## src/rtl/instr_fetch_buffer_if.sv

```systemverilog
`default_nettype none
// ============================================================================
//  Module   : instr_fetch_buffer_if
//  Purpose  : Bundles the instruction-memory port, the decode handshake and
//             the redirect request of the fetch front end into one interface.
//  Revision : 1.0 - initial release
// ----------------------------------------------------------------------------
//  Signals (directions as seen by the fetch buffer, i.e. the master modport)
//    o_imemAddr    out 32   fetch word address, always word-aligned
//    o_imemReq     out 1    fetch request; data returns the following cycle
//    i_imemData    in  32   instruction word for last cycle's request
//    o_instr       out 32   head-of-FIFO instruction
//    o_instrPC     out 32   PC of o_instr
//    o_instrValid  out 1    FIFO non-empty
//    i_instrReady  in  1    decoder accepts the head entry
//    i_redirect    in  1    flush everything and restart fetch
//    i_redirectPC  in  32   restart address (low two bits ignored)
//    o_count       out CW   current FIFO occupancy
//  Modports
//    master : the fetch buffer
//    slave  : the memory / decoder / redirect side
// ============================================================================
interface instr_fetch_buffer_if #(
  parameter int DEPTH = 4
) ();

  localparam int CW = $clog2(DEPTH) + 1;

  logic [31:0]   o_imemAddr;
  logic          o_imemReq;
  logic [31:0]   i_imemData;
  logic [31:0]   o_instr;
  logic [31:0]   o_instrPC;
  logic          o_instrValid;
  logic          i_instrReady;
  logic          i_redirect;
  logic [31:0]   i_redirectPC;
  logic [CW-1:0] o_count;

  modport master (
    output o_imemAddr,
    output o_imemReq,
    input  i_imemData,
    output o_instr,
    output o_instrPC,
    output o_instrValid,
    input  i_instrReady,
    input  i_redirect,
    input  i_redirectPC,
    output o_count
  );

  modport slave (
    input  o_imemAddr,
    input  o_imemReq,
    output i_imemData,
    input  o_instr,
    input  o_instrPC,
    input  o_instrValid,
    output i_instrReady,
    output i_redirect,
    output i_redirectPC,
    input  o_count
  );

endinterface
`default_nettype wire

```

## src/rtl/instr_fetch_buffer.sv

```systemverilog
`default_nettype none
// ============================================================================
//  Module   : instr_fetch_buffer
//  Purpose  : Instruction fetch front end. Owns the fetch PC, issues
//             sequential word fetches to a 1-cycle-latency synchronous
//             instruction memory, buffers returned {instr, pc} pairs in a
//             DEPTH-entry FIFO and hands them to decode over valid/ready.
//             A redirect flushes the FIFO and any in-flight fetch and
//             restarts fetch at the new PC.
//  Revision : 1.0 - initial release
// ----------------------------------------------------------------------------
//  Parameters
//    DEPTH     FIFO entries (power of two, >= 2; >= 4 for full throughput)
//    RESET_PC  first fetch address after reset (word aligned)
//  Ports
//    i_clock   in  1   clock, rising edge
//    i_reset   in  1   asynchronous active-high reset
//    bus       master modport of instr_fetch_buffer_if (memory port,
//              decode handshake, redirect, occupancy)
// ============================================================================
module instr_fetch_buffer #(
  parameter int          DEPTH    = 4,
  parameter logic [31:0] RESET_PC = 32'h0000_0000
) (
  input  logic                  i_clock,
  input  logic                  i_reset,
  instr_fetch_buffer_if.master  bus
);

  localparam int            AW      = $clog2(DEPTH);
  localparam int            CW      = AW + 1;
  // Occupancy sum (count + inflight) needs one extra bit to hold DEPTH+1.
  localparam logic [CW:0]   DEPTH_W = (CW + 1)'(DEPTH);

  // --------------------------------------------------------------------------
  // State
  // --------------------------------------------------------------------------
  logic [31:0]   fetch_pc_q,    fetch_pc_d;
  logic          inflight_q,    inflight_d;
  logic [31:0]   inflight_pc_q, inflight_pc_d;
  logic [AW-1:0] rd_ptr_q,      rd_ptr_d;
  logic [AW-1:0] wr_ptr_q,      wr_ptr_d;
  logic [CW-1:0] count_q,       count_d;

  logic [31:0]   fifo_instr_q [DEPTH];
  logic [31:0]   fifo_pc_q    [DEPTH];

  // --------------------------------------------------------------------------
  // Control decode
  // --------------------------------------------------------------------------
  logic [CW:0] occupancy;
  logic        req;
  logic        push;
  logic        pop;
  logic        valid;

  // A fetch reserves a FIFO slot at issue time, so the in-flight word is
  // counted against capacity. Only registered state is used: a pop in the
  // same cycle does not free a slot until the next cycle.
  assign occupancy = {1'b0, count_q} + {{CW{1'b0}}, inflight_q};
  assign req       = !i_reset && !bus.i_redirect && (occupancy < DEPTH_W);

  assign valid     = (count_q != '0);
  // Flush wins over both the returning word and a decode handshake.
  assign push      = inflight_q && !bus.i_redirect;
  assign pop       = valid && bus.i_instrReady && !bus.i_redirect;

  // The low address bits of the redirect target are deliberately dropped.
  logic unused_redirect_lsbs;
  assign unused_redirect_lsbs = &{1'b0, bus.i_redirectPC[1:0]};

  // --------------------------------------------------------------------------
  // Next-state logic
  // --------------------------------------------------------------------------
  always_comb begin
    fetch_pc_d    = fetch_pc_q;
    inflight_d    = req;
    inflight_pc_d = inflight_pc_q;
    rd_ptr_d      = rd_ptr_q;
    wr_ptr_d      = wr_ptr_q;
    count_d       = count_q;

    if (req) begin
      // 32-bit add wraps naturally from FFFF_FFFC to 0000_0000.
      fetch_pc_d    = fetch_pc_q + 32'd4;
      inflight_pc_d = fetch_pc_q;
    end

    if (bus.i_redirect) begin
      fetch_pc_d = {bus.i_redirectPC[31:2], 2'b00};
      rd_ptr_d   = '0;
      wr_ptr_d   = '0;
      count_d    = '0;
    end else begin
      if (push) begin
        wr_ptr_d = wr_ptr_q + AW'(1);
      end
      if (pop) begin
        rd_ptr_d = rd_ptr_q + AW'(1);
      end
      count_d = count_q + CW'(push) - CW'(pop);
    end
  end

  // --------------------------------------------------------------------------
  // Control registers
  // --------------------------------------------------------------------------
  always_ff @(posedge i_clock or posedge i_reset) begin
    if (i_reset) begin
      fetch_pc_q    <= RESET_PC;
      inflight_q    <= 1'b0;
      inflight_pc_q <= '0;
      rd_ptr_q      <= '0;
      wr_ptr_q      <= '0;
      count_q       <= '0;
    end else begin
      fetch_pc_q    <= fetch_pc_d;
      inflight_q    <= inflight_d;
      inflight_pc_q <= inflight_pc_d;
      rd_ptr_q      <= rd_ptr_d;
      wr_ptr_q      <= wr_ptr_d;
      count_q       <= count_d;
    end
  end

  // --------------------------------------------------------------------------
  // FIFO storage. Entries are cleared on reset so the outputs read zero
  // while empty after reset.
  // --------------------------------------------------------------------------
  always_ff @(posedge i_clock or posedge i_reset) begin
    if (i_reset) begin
      for (int i = 0; i < DEPTH; i++) begin
        fifo_instr_q[i] <= '0;
        fifo_pc_q[i]    <= '0;
      end
    end else if (push) begin
      fifo_instr_q[wr_ptr_q] <= bus.i_imemData;
      fifo_pc_q[wr_ptr_q]    <= inflight_pc_q;
    end
  end

  // --------------------------------------------------------------------------
  // Outputs
  // --------------------------------------------------------------------------
  assign bus.o_imemAddr   = fetch_pc_q;
  assign bus.o_imemReq    = req;
  assign bus.o_instr      = fifo_instr_q[rd_ptr_q];
  assign bus.o_instrPC    = fifo_pc_q[rd_ptr_q];
  assign bus.o_instrValid = valid;
  assign bus.o_count      = count_q;

endmodule
`default_nettype wire

```

## src/flat_wrapper.sv

```systemverilog
// flat-port wrapper written by rule: the top's interface ports become plain ports
module instr_fetch_buffer_flat 
#(
  parameter int          DEPTH    = 4,
  parameter logic [31:0] RESET_PC = 32'h0000_0000
)
  (i_clock, i_reset, bus_o_imemAddr, bus_o_imemReq, bus_i_imemData, bus_o_instr, bus_o_instrPC, bus_o_instrValid, bus_i_instrReady, bus_i_redirect, bus_i_redirectPC, bus_o_count);
  instr_fetch_buffer_if #(.DEPTH(DEPTH)) bus_i ();
  input  logic i_clock;
  input  logic i_reset;
  output wire logic [$bits(bus_i.o_imemAddr)-1:0] bus_o_imemAddr;
  output wire logic [$bits(bus_i.o_imemReq)-1:0] bus_o_imemReq;
  input wire logic [$bits(bus_i.i_imemData)-1:0] bus_i_imemData;
  output wire logic [$bits(bus_i.o_instr)-1:0] bus_o_instr;
  output wire logic [$bits(bus_i.o_instrPC)-1:0] bus_o_instrPC;
  output wire logic [$bits(bus_i.o_instrValid)-1:0] bus_o_instrValid;
  input wire logic [$bits(bus_i.i_instrReady)-1:0] bus_i_instrReady;
  input wire logic [$bits(bus_i.i_redirect)-1:0] bus_i_redirect;
  input wire logic [$bits(bus_i.i_redirectPC)-1:0] bus_i_redirectPC;
  output wire logic [$bits(bus_i.o_count)-1:0] bus_o_count;
  assign bus_o_imemAddr = bus_i.o_imemAddr;
  assign bus_o_imemReq = bus_i.o_imemReq;
  assign bus_i.i_imemData = bus_i_imemData;
  assign bus_o_instr = bus_i.o_instr;
  assign bus_o_instrPC = bus_i.o_instrPC;
  assign bus_o_instrValid = bus_i.o_instrValid;
  assign bus_i.i_instrReady = bus_i_instrReady;
  assign bus_i.i_redirect = bus_i_redirect;
  assign bus_i.i_redirectPC = bus_i_redirectPC;
  assign bus_o_count = bus_i.o_count;
  instr_fetch_buffer #(.DEPTH(DEPTH), .RESET_PC(RESET_PC)) u_core (.i_clock(i_clock), .i_reset(i_reset), .bus(bus_i));
endmodule
```

## config.mk

```make
export PLATFORM = ihp-sg13g2
export DESIGN_NAME = instr_fetch_buffer_flat
export DESIGN_NICKNAME = d
export VERILOG_FILES = /design/src/rtl/instr_fetch_buffer_if.sv /design/src/rtl/instr_fetch_buffer.sv /design/src/flat_wrapper.sv
export SDC_FILE = /design/constraint.sdc
export NUM_CORES = 1
export LEC_CHECK = 0
export ABC_AREA = 1
export BUFFER_PORTS_ARGS = -buffer_cell sg13g2_buf_2
export CAP_MARGIN = 20
export CORE_ASPECT_RATIO = 1.75
export CORE_MARGIN = 20
export CORE_UTILIZATION = 35
export CTS_CLUSTER_DIAMETER = 80
export DETAILED_ROUTE_END_ITERATION = 8
export SYNTH_ARGS = -nofsm -noshare
export SYNTH_HDL_FRONTEND = slang
export SYNTH_SLANG_ARGS = --single-unit
```

## constraint.sdc

```tcl
create_clock -name i_clock -period 7.6 [get_ports i_clock]
set_input_delay 0.38 -clock i_clock [delete_from_list [all_inputs] [get_ports i_clock]]
set_output_delay 0.38 -clock i_clock [all_outputs]
set_load 0.01 [all_outputs]
```

==> summary.md, run 1 <==
| Metric | Value |
|---|---|
| Final Max Tran Viols | `0` |
| PwrDens | `183.3 nW/um^2` |
| Post-CTS setup buffers | `0` |
| Setup_tns | `0 ns` |
| Worst Path Arrival | `2.82 ns` |
| Post-synth cell types | `25` |
| Placement Rows | `94` |
| GRT overflow | `0` |
| CTS tree | `done` |
| Worst-path clk slew | `0.02 ns` |
| Die width | `245.6 microns` |
| Yosys warns | `1` |
| # nets final | `1957` |
| Max Used Layer | `Metal4` |
| Simple-Gate Fraction of Synth Area | `0.1514` |
| Global-route wire length before repair | `81730 microns` |
| Post-route Metal2 wirelength | `27820 microns` |
| Post-DP HPWL | `39690 microns` |
| Metal3 wire len | `23300 microns` |
| CTS max path bufs | `3` |
| Syn Inst Count | `1588` |
| Slowest CP cell | `nand4_1` |
| Critical path peak fanout | `6` |
| Final core utilization | `0.4150` |
| CTS Root Cell | `buf_16` |
| DRC viols | `0` |
| Max-fanout violation count | `0` |
| Routed vias/inst | `6.285` |
| Fin crit share | `0.3517` |
| Worst reg2reg startpoint | `u_core.bus.o_imemAddr[2]` |
| CP dominant cell by count | `nand2_2` |
| # IOs | `169` |
| Reg2reg setup slack | `4.93 ns` |
| Port Buffers | `162` |
| Final WL | `51960 microns` |
| Worst reg-to-reg path cell count | `13` |
| Clock latency on the worst-skew pair | `0.27 ns` |
| CTS Buf Count | `49` |
| Seq/Total Area, Yosys | `0.5983` |
| Clock Sinks | `316` |
| Hold Crit Class | `in -> reg` |
| Largest family of logic cells by synthesized area | `compound AO/OA/AOI/OAI gates` |
| Initial DRC count | `532` |
| Vias | `11870` |
| RSZ-0062 raised after global routing | `false` |
| Worst-path cell chain | `nand2_2 > nor3_2 > nand4_1 > nor3_2 > nand4_1 > nor3_2 > nand4_1 > nor3_2 > nand4_1 > nand2_2 > nand2_2 > nand2_2 > nand2_2` |
| Max VDD drop | `3.365 mV` |
| Metal4 WL | `836 microns` |
| First-pass DRT Iterations | `4` |
| Max_cap viols | `0` |
| Core box area | `72830 sq um` |
| Setup Viol. Count Final | `0` |
| Hold Vio Cnt, Final | `0` |
| Synth Register Bits | `316` |
| Initial cell density of the core | `0.3553` |
| Avg Inst Size Synth | `16.30 sq um` |
| Fmax | `374.1 MHz` |
| Die area | `98150 sq um` |
| Largest net degree at the start of global routing | `9` |
| CTS H-Tree Depth | `3` |
| Post-DRT Antenna Nets | `0` |
| Hold path cells | `3` |
| Complex-gate fraction of the synthesized area | `0.1867` |
| Lkg Pwr | `2820 nW` |
| TAP cells | `0` |
| Worst path max stage delay | `0.41 ns` |
| Setup CP Type | `reg -> reg` |
| WHS Endpoint | `u_core.bus.o_imemAddr[2]` |
| Slew HR | `0.8174` |
| Final non-filler cell total | `1889` |
| Final clock skew | `0.003945 ns` |
| Status | `complete, no violations` |
| Initial antenna violation count | `0` |
| Worst Path Buf+Inv | `0` |
| Cells after DPL | `1838` |
| GP Congestion | `0.5373` |
| CP delay by family, top | `simple AND/OR/NAND/NOR gates` |
| Slew of the pin with the lowest slew margin | `0.4578 ns` |
| Gr usage total | `0.06984` |
| # diodes | `0` |
| Final worst path period need | `2.673 ns` |
| Synthesized cell area | `25880 sq um` |
| Min-Delay Startpoint | `bus_i_redirectPC[2]` |
| Hold buffers post-CTS | `0` |
| Die height | `399.7 microns` |
| Worst setup SP type | `flip-flop` |
| Multiplexer share of the synthesized area | `0` |
| Setup crit end kind | `flip-flop` |
| Post_cts resized | `0` |
| Share of cells above drive strength 1 | `0.1170` |
| Pre-CTS WS | `4.951 ns` |
| Vias in the first global route | `12350` |
| RR Endpoint | `u_core.bus.o_imemAddr[31]` |
| Required time worst endpoint | `7.75 ns` |
| P&R area growth vs syn | `16.80%` |
| Setup WS post-layout | `4.927 ns` |
| WL per Instance | `27.51 microns` |
| XOR/XNOR Fraction of Synth Area | `0.007293` |
==> final cells by class <==
cell class / count / area (sq um)
clock buffers: 50 / 2246
clock inverters: 1 / 5.443
tie cells: 4 / 29.03
inverters: 103 / 560.7
multi-input cells: 1047 / 8940
repair buffers: 368 / 2965
fillers: 4500 / 42600
flip-flops and latches: 316 / 15480
==> per-stage QoR <==
| stage | hold slack (ns) | area [sq um] | total power, W |
|---|---|---|---|
| floorplan | 0.2679 | 25900 | 0.003710 |
| global placement | 0.2770 | 27970 | 0.004113 |
| detailed placement | 0.2812 | 27970 | 0.004147 |
| CTS | 0.2427 | 30230 | 0.005587 |
| global route | 0.2376 | 30230 | 0.005800 |
| finish | 0.2826 | 30230 | 0.005542 |
==> how the worst max path moves through the flow <==
| stage | startpoint | end | slack (ns) | depth (start not counted) |
|---|---|---|---|---|
| 3_3_place_gp | u_core.bus.o_imemAddr[2] | u_core.bus.o_imemAddr[31] | 5.03 | 13 |
| 2_1_floorplan | i_reset | u_core.bus.o_count[0] | 1.69 | 1 |
| 5_1_grt | u_core.bus.o_imemAddr[2] | u_core.bus.o_imemAddr[31] | 4.66 | 13 |
| 4_1_cts | u_core.bus.o_imemAddr[2] | u_core.bus.o_imemAddr[31] | 4.94 | 13 |
| 3_5_place_dp | u_core.bus.o_imemAddr[2] | u_core.bus.o_imemAddr[31] | 4.95 | 13 |
| 6_report | u_core.bus.o_imemAddr[2] | u_core.bus.o_imemAddr[31] | 4.93 | 13 |
==> cells in the mapped netlist (all sizes together) <==
master / count / share of area
xor2: 1 / 0.00056
nand2: 446 / 0.13
and3: 1 / 0.00049
tielo: 1 / 0.00028
nor3: 12 / 0.0053
dfrbpq: 316 / 0.60
nand4: 4 / 0.0017
o21ai: 294 / 0.10
a21o: 1 / 0.00049
a21oi: 133 / 0.047
nand2b: 4 / 0.0014
inv: 103 / 0.022
nand3b: 1 / 0.00049
nor2: 25 / 0.0070
nor2b: 1 / 0.00035
buf: 121 / 0.034
xnor2: 12 / 0.0067
and2: 1 / 0.00035
nand3: 23 / 0.0081
a22oi: 87 / 0.036
nor4: 1 / 0.00042
==> metal layers <==
| layer | global-route usage | vias up |
|---|---|---|
| Metal1 | - | 6159 |
| Metal3 | 0.1101 | 152 |
| Metal4 | 0 | 0 |
| Metal2 | 0.1763 | 5561 |
| Metal5 | 0 | - |
==> sequential cells by signal (all words and copies together) (netlist names) <==
register and flops:
u_core.wr_ptr_q 2, u_core.bus.o_count 3, u_core.inflight_pc_q 30, u_core.bus.o_imemAddr 30, u_core.fifo_instr_q 128, u_core.inflight_q 1
u_core.rd_ptr_q 2, u_core.fifo_pc_q 120
==> cells in the final DEF, fill, tap and decap left out <==
cell,count
a21o_1,1
a21oi_1,133
a22oi_1,87
and2_1,1
and3_1,1
buf_1,206
buf_16,49
buf_2,162
buf_8,1
dfrbpq_1,316
inv_1,104
nand2_1,441
nand2_2,5
nand2b_1,4
nand3_1,23
nand3b_1,1
nand4_1,4
nor2_1,25
nor2b_1,1
nor3_1,8
nor3_2,4
nor4_1,1
o21ai_1,294
tielo,4
xnor2_1,12
xor2_1,1
==> cells by family (layout without fill, tap and decap cells) <==
logic type | count (synthesis) | after routing
AOI/OAI and AO/OA | 515 | 515
buffers and inverters | 224 | 522
other | 1 | 4
DFF | 316 | 316
and+or+nand+nor | 519 | 519
xor gates and xnor gates | 13 | 13
==> where the power goes <==
part | switching, W | internal (W)
sequential | 0.000169 | 0.00292
clock | 0.000485 | 0.000948
combinational | 0.000625 | 0.000389
total | 0.00128 | 0.00426
==> worst reg2reg max path: stages (launching register included) <==
cell and delay, ns:
dfrbpq_1 0.23, nand2_2 0.12, nor3_2 0.13, nand4_1 0.28, nor3_2 0.18, nand4_1 0.32, nor3_2 0.19, nand4_1 0.41
nor3_2 0.27, nand4_1 0.22, nand2_2 0.08, nand2_2 0.05, nand2_2 0.03, nand2_2 0.04
(Power assumes the default switching activity.)
==> run 2, diff against run 1 <==
ABC_AREA = 0   (was 1)
clock period = 2.3 ns   (was 7.6 ns; I/O delays follow)
==> run 2 against run 1 <==
Sequential power grew to 3.0 times the previous value. Combinational power grew 150%. Clock skew is 0.0037 ns higher. Register-to-register slack lost 4.2 ns. Wire length down 6.6%. Critical endpoint is now bus_o_instrPC[28].
==> summary.md, run 2 <==
| Metric | Value |
|---|---|
| Status | `complete, no violations` |
| Setup CP Type | `reg -> out` |
| Final core utilization | `0.4156 (+0.0006000)` |
| Slew of the pin with the lowest slew margin | `0.5061 ns (+0.04827 ns)` |
| Pre-CTS WS | `0.6709 ns (-4.281 ns)` |
| Vias in the first global route | `9491 (-23%)` |
| Top post-synthesis cells by count | `dfrbpq_1 (316), mux2_1 (276), mux4_1 (62), buf_2 (41), nand2_1 (39)` |
| Die height | `398.7 microns (-0.25%)` |
| Die area | `97680 sq um (-0.48%)` |
| Worst reg2reg startpoint | `u_core.bus.o_imemAddr[2]` |
| Final clock skew | `0.007602 ns (+0.003657 ns)` |
| Initial DRC count | `314 (-41%)` |
| Fmax | `598.4 MHz` |
| RSZ-0062 raised after global routing | `false` |
| # IOs | `169 (unchanged)` |
| Cells after DPL | `1151 (-37%)` |
| CTS tree | `done` |
| Top post-synthesis cells by area | `dfrbpq_1 (60%), mux2_1 (19%), mux4_1 (9.2%), buf_2 (1.4%), o21ai_1 (1.2%)` |
| Vias | `8362 (-30%)` |
| Initial antenna violation count | `0 (unchanged)` |
| Post-CTS setup buffers | `0 (unchanged)` |
| Commonest non-fill, non-tap cells in the layout | `dfrbpq_1 (316), mux2_1 (276), buf_2 (181)` |
| Post-synth top area share | `0.6015 (+0.003257)` |
| Routed vias/inst | `6.798 (+8.2%)` |
| Worst setup SP type | `flip-flop` |
| CTS Buf Count | `49 (unchanged)` |
| Reg power frac | `0.561 (+0.003)` |
| Gr usage total | `0.06591 (-0.003927)` |
| Share of cells above drive strength 1 | `0.2073 (+0.09032)` |
| Max_cap viols | `0 (unchanged)` |
| Avg Inst Size Synth | `27.70 sq um (+70%)` |
| Final worst path period need | `1.671 ns` |
| Final Max Tran Viols | `0 (unchanged)` |
| Worst-path clk slew | `0.02 ns (about the same)` |
| Setup Viol. Count Final | `0 (unchanged)` |
| Max FFs per register | `128 (unchanged)` |
| Reg2reg setup slack | `0.69 ns (-4.24 ns)` |
| Seq/Total Area, Yosys | `0.6015 (+0.003257)` |
| Fin crit share | `0.7266` |
| Clock latency on the worst-skew pair | `0.28 ns (about the same)` |
| Synth Register Bits | `316 (unchanged)` |
| Placed cell areas | `27490 sq um (-1.7%)` |
| Min-Delay Startpoint | `bus_i_redirectPC[26]` |
| Slew HR | `0.7982 (-0.01925)` |
| Setup WS post-layout | `0.6288 ns (-4.298 ns)` |
| Required time worst endpoint | `2.18 ns (-5.57 ns)` |
| Worst reg-to-reg path cell count | `7 (-6)` |
| Simple-Gate Fraction of Synth Area | `0.04442 (-0.1070)` |
| Clock Sinks | `316 (unchanged)` |
| Seq. cell area | `15480 sq um (unchanged)` |
| Setup_tns | `0 ns (unchanged)` |
| Post-synth cell types | `35 (+40%)` |
| Core box area | `72660 sq um (-0.23%)` |
| Complex-gate fraction of the synthesized area | `0.01361 (-0.1731)` |
| RR Endpoint | `u_core.bus.o_imemAddr[27]` |
| CTS Root Cell | `buf_16` |
| Final non-filler cell total | `1230 (-35%)` |
| Final WL | `48500 microns (-6.6%)` |
| Critical path peak fanout | `8 (+2)` |
| CTS max path bufs | `3 (unchanged)` |
| Yosys warns | `1 (unchanged)` |
| Hold path cells | `3 (unchanged)` |
| PwrDens | `546.0 nW/um^2 (+200%)` |
| Setup crit end kind | `primary output` |
| WHS Endpoint | `u_core.bus.o_imemAddr[26]` |
| Filler cells | `4138 (-8.0%)` |
| First-pass DRT Iterations | `4 (unchanged)` |
| Most frequent cell after synthesis | `dfrbpq_1` |
| Synthesized cell area | `25740 sq um (-0.55%)` |
| Syn Inst Count | `929 (-41%)` |
| XOR/XNOR Fraction of Synth Area | `0.01918 (+0.01188)` |
| Global-route wire length before repair | `73640 microns (-9.9%)` |
| Initial cell density of the core | `0.3542 (-0.001139)` |
| Multi-input logic area | `9377 sq um (+4.9%)` |
| Die width | `245.0 microns (-0.23%)` |
| Combinational share of power | `0.150 (-0.033)` |
| Largest family of logic cells by synthesized area | `multiplexers` |
| Clock Power Share | `0.288 (+0.029)` |
| Worst Path Arrival | `1.56 ns (-1.26 ns)` |
| Top FF cell, synth | `dfrbpq_1` |
| P&R area growth vs syn | `17.34%` |
| DRC viols | `0 (unchanged)` |
| Max-fanout violation count | `0 (unchanged)` |
| Port Buffers | `162 (unchanged)` |
| GRT overflow | `0 (unchanged)` |
| CTS H-Tree Depth | `3 (unchanged)` |
| Psw | `0.003038 W (+140%)` |
| Placement Rows | `94 (unchanged)` |
| Finished Cell Area | `30200 sq um (about the same)` |
| Biggest regs | `u_core.fifo_instr_q: 128 flops, u_core.fifo_pc_q: 120 flops` |
| Most flop-heavy register | `u_core.fifo_instr_q` |
| # nets final | `1298 (-34%)` |
| Hold Vio Cnt, Final | `0 (unchanged)` |
| Largest net degree at the start of global routing | `9 (unchanged)` |
| # diodes | `0 (unchanged)` |
| Cell taking the most area after synthesis | `dfrbpq_1` |
| TAP cells | `0 (unchanged)` |
| Hold Crit Class | `in -> reg` |
| Max VDD drop | `5.399 mV (+60%)` |
| Post-DP HPWL | `36040 microns (-9.2%)` |
| WL per Instance | `39.43 microns (+43%)` |
| Post-DRT Antenna Nets | `0 (unchanged)` |
| Multiplexer share of the synthesized area | `0.2872 (+0.2872)` |
| Commonest non-fill, non-tap cell in the layout | `dfrbpq_1` |
| Internal | `0.01345 W (+220%)` |
| GP Congestion | `0.5414 (+0.76%)` |
| Switching share of total power | `0.1843 (-0.04668)` |
| Lkg Pwr | `2883 nW (+2.2%)` |
==> run 2: cell count changes after synthesis, moves of 8 or more <==
| cell | previous run | this run |
|---|---|---|
| nand2_1 | 441 | 39 |
| mux2_1 | 0 | 276 |
| o21ai_1 | 294 | 34 |
| a21oi_1 | 133 | 2 |
| inv_1 | 103 | 8 |
| buf_1 | 117 | 23 |
| a22oi_1 | 87 | 1 |
| mux4_1 | 0 | 62 |
| buf_2 | 3 | 41 |
| nor2_1 | 25 | 11 |
| xor2_1 | 1 | 14 |
| nand3_1 | 23 | 13 |
| xnor2_1 | 12 | 20 |
==> run 2: metal layers <==
| layer | up-vias | routed length, microns | track usage |
|---|---|---|---|
| Metal2 | 4012 | 25620 | 0.1605 |
| Metal1 | 4319 | - | - |
| Metal4 | 0 | 133 | 0 |
| Metal3 | 31 | 22750 | 0.1085 |
| Metal5 | - | 0 | 0 |
==> run 2: timing repair <==
action | 4_1_cts | 5_1_grt
endpoints found under the hold margin | 28 | 1
hold buffers | 27 | 1
gates resized for setup | 0 | 0
endpoints found under the setup margin | 0 | 0
==> run 2: metrics by stage <==
step / total power, W / hold WS (ns)
2_1_floorplan: 0.01081 / 0.1860
3_3_place_gp: 0.01178 / 0.2790
3_5_place_dp: 0.01183 / 0.2823
4_1_cts: 0.01662 / 0.001215
5_1_grt: 0.01705 / 0.007830
6_report: 0.01649 / 0.04482
==> run 2: how the worst max path moves through the flow <==
stage,from,to,slack [ns],depth (start not counted)
global route,u_core.rd_ptr_q[1],bus_o_instrPC[26],0.45,4
floorplan,i_reset,u_core.bus.o_count[0],0.60,1
finish,u_core.rd_ptr_q[0],bus_o_instrPC[28],0.63,5
detailed placement,u_core.inflight_q,u_core.fifo_instr_q[69],0.67,6
global placement,u_core.bus.o_imemAddr[2],u_core.bus.o_imemAddr[27],0.72,7
CTS,u_core.rd_ptr_q[1],bus_o_instrPC[26],0.55,4
==> run 2: cell families after synthesis <==
kind of cell / Yosys count
simple gates: 115
mux: 339
xor+xnor: 34
buf+inv: 86
other cells: 1
compound gates: 38
flops: 316
==> run 2: power groups by stage <==
stage / Combinational [W] / Clock (W) / Sequential, W
detailed placement: 0.00251 / 0 / 0.00932
global route: 0.00271 / 0.00500 / 0.00934
floorplan: 0.00167 / 0 / 0.00915
finish: 0.00248 / 0.00476 / 0.00925
global placement: 0.00250 / 0 / 0.00928
CTS: 0.00256 / 0.00480 / 0.00926
==> run 2: final cells by class <==
cell class	count	area share
clock buffer	50	0.07438
tie	4	0.0009613
sequential	316	0.5126
multi-input combinational	526	0.3105
timing repair buffer	325	0.09974
inverter	8	0.001622
clock inverter	1	0.0001802
==> run 2: critical path, stage by stage (launching register included) <==
cell and delay (ns):
dfrbpq_1 0.43, buf_8 0.20, buf_2 0.19, buf_1 0.17, mux4_1 0.18, buf_2 0.10
==> run 3, diff against run 2 <==
clock period = 1.4 ns   (was 2.3 ns; I/O delays follow)
==> run 3 against run 2 <==
Combinational power increased by 73%. Wire length increased by 1.1%. Largest power group unchanged. First-iteration DRC count decreased by 14%. Clock-buffer cell count decreased by 1.
==> summary.md, run 3 (same netlist as run 2, synthesis figures left out) <==
| Metric | Value |
|---|---|
| Clock latency on the worst-skew pair | `0.27 ns (about the same)` |
| Status | `complete, no violations` |
| DRC viols | `0 (unchanged)` |
| Final non-filler cell total | `1315 (+6.9%)` |
| CP dominant cell by count | `buf_2` |
| Core box area | `72660 sq um (unchanged)` |
| First-pass DRT Iterations | `4 (unchanged)` |
| Post-route Metal2 wirelength | `26690 microns (+4.2%)` |
| P&R area growth vs syn | `22.50%` |
| Hold Vio Cnt, Final | `0 (unchanged)` |
| TAP cells | `0 (unchanged)` |
| Global-route wire length before repair | `75250 microns (+2.2%)` |
| Min-Delay Startpoint | `bus_i_redirectPC[22]` |
| Port Buffers | `162 (unchanged)` |
| Metal4 WL | `278 microns (+110%)` |
| Biggest regs | `u_core.fifo_instr_q: 128 flops, u_core.fifo_pc_q: 120 flops` |
| Required time worst endpoint | `1.33 ns (-0.85 ns)` |
| Die width | `245.0 microns (unchanged)` |
| Worst setup SP type | `flip-flop` |
| PwrDens | `862.0 nW/um^2 (+58%)` |
| Final Max Tran Viols | `0 (unchanged)` |
| Critical Path Source | `u_core.rd_ptr_q[0]` |
| Initial DRC count | `269 (-14%)` |
| Die height | `398.7 microns (unchanged)` |
| Die area | `97680 sq um (unchanged)` |
| Hold path cells | `4 (+1)` |
| Most flop-heavy register | `u_core.fifo_instr_q` |
| CTS tree | `done` |
| Slew of the pin with the lowest slew margin | `0.3222 ns (-0.1839 ns)` |
| Clock Sinks | `316 (unchanged)` |
| CTS Buf Count | `49 (unchanged)` |
| Worst reg2reg startpoint | `u_core.inflight_q` |
| Commonest non-fill, non-tap cell in the layout | `dfrbpq_1` |
| Fin crit share | `0.9206` |
| Final clock skew | `0.006588 ns (-0.001014 ns)` |
| Post-DRT Antenna Nets | `0 (unchanged)` |
| Placement Rows | `94 (unchanged)` |
| Initial antenna violation count | `0 (unchanged)` |
| Critical path depth in cells | `4 (-1)` |
| Max VDD drop | `11.06 mV (+100%)` |
| Final core utilization | `0.4339 (+0.01828)` |
| GRT overflow | `0 (unchanged)` |
| Seq. cell area | `15480 sq um (about the same)` |
| Metal3 wire len | `22060 microns (-3.1%)` |
| Critical path peak fanout | `8 (unchanged)` |
| Setup crit end kind | `primary output` |
| Post-DP HPWL | `37310 microns (+3.5%)` |
| Slew HR | `0.8715 (+0.07333)` |
| Worst-path cell chain | `buf_4 > buf_2 > mux4_1 > buf_2` |
| Vias in the first global route | `9682 (+2.0%)` |
| Cells after DPL | `1202 (+4.4%)` |
| Setup_tns | `0 ns (unchanged)` |
| # diodes | `0 (unchanged)` |
| Max-fanout violation count | `0 (unchanged)` |
| Vias | `8632 (+3.2%)` |
| Setup CP Type | `reg -> out` |
| Setup Viol. Count Final | `0 (unchanged)` |
| CTS max path bufs | `3 (unchanged)` |
| Worst Path Buf+Inv | `3 (-1)` |
| Max_cap viols | `0 (unchanged)` |
| Hold Crit Class | `in -> reg` |
| Gr usage total | `0.06709 (+0.001171)` |
| # nets final | `1382 (+6.5%)` |
| Worst reg-to-reg path cell count | `6 (-1)` |
| GP Congestion | `0.5402 (-0.22%)` |
| Lkg Pwr | `2834 nW (-1.7%)` |
| Commonest non-fill, non-tap cells in the layout | `dfrbpq_1 (315), mux2_1 (276), buf_2 (196)` |
| # IOs | `169 (unchanged)` |
| Filler cells | `4038 (-2.4%)` |
| Post-CTS setup buffers | `0 (unchanged)` |
| Max FFs per register | `128 (unchanged)` |
| CP delay by family, top | `buffers and inverters` |
| Largest net degree at the start of global routing | `9 (unchanged)` |
| Worst Path Arrival | `1.22 ns (-0.34 ns)` |
| Routed vias/inst | `6.564 (-3.4%)` |
| CTS Root Cell | `buf_16` |
| Fmax | `775.9 MHz` |
| Worst path max stage delay | `0.28 ns (-0.15 ns)` |
| Initial cell density of the core | `0.3542 (unchanged)` |
| Worst-path clk slew | `0.02 ns (about the same)` |
| Share of cells above drive strength 1 | `0.2289 (+0.02158)` |
| Slowest CP cell | `mux4_1` |
| Final worst path period need | `1.289 ns` |
| RSZ-0062 raised after global routing | `false` |
| CTS H-Tree Depth | `3 (unchanged)` |
| WL per Instance | `37.28 microns (-5.5%)` |
| Multi-input logic area | `9379 sq um (about the same)` |
| Final WL | `49030 microns (+1.1%)` |
-- run 3: report_power, final --
part	internal, W	total (W)	switching [W]
Combinational	0.00262	0.00429	0.00167
Clock	0.00510	0.00775	0.00265
Sequential	0.0145	0.0151	0.000683
-- run 3: area by class of cell --
type | instances | area share
clock buffer | 49 | 0.07050
clock inverter | 3 | 0.0005755
inverter | 8 | 0.001784
multi-input combinational | 526 | 0.2975
sequential | 316 | 0.4911
tie | 4 | 0.0009208
timing repair buffer | 409 | 0.1377
-- run 3: stage by stage --
stage                     setup slack [ns]  area, sq um  power (W)  hold slack [ns]
after floorplan                     0.1649        25770    0.01774           0.1410
after global placement             0.09925        28290    0.01944           0.2382
after detailed placement           0.09627        28290    0.01952           0.2357
after CTS                          0.05426        31530    0.02740         0.009863
after global routing               0.01020        31530    0.02812          0.01143
final                               0.1112        31530    0.02717          0.04670
-- run 3: repair_timing --
action,4_1_cts,5_1_grt
setup endpoints to repair,31,2
hold buffers,61,0
resized for setup,1,1
endpoints found under the hold margin,155,0
-- run 3: worst register-to-register path, delay by kind of cell, from the launching register on --
family        cells  stage delay (ns)
buf+inv           3             0.42
flops             1             0.21
mux               1             0.18
simple gates      2             0.33
-- run 3: path summary, 6_finish.rpt --
kind                                              to  slack, ns
hold reg to reg              u_core.fifo_instr_q[55]       0.31
min in group asynchronous   u_core.inflight_pc_q[31]       0.13
max in group asynchronous   u_core.inflight_pc_q[22]       0.80
hold / removal             u_core.bus.o_imemAddr[22]       0.05
setup reg to reg                u_core.fifo_pc_q[93]       0.14
setup / recovery                   bus_o_instrPC[16]       0.11
-- run 3: per-layer routing --
layer,vias to the layer above,track usage,share of wire
Metal1,4489,-,-
Metal3,37,0.1050,0.45
Metal4,0,0.0005784,0.0057
Metal5,-,0,0
Metal2,4106,0.1698,0.54
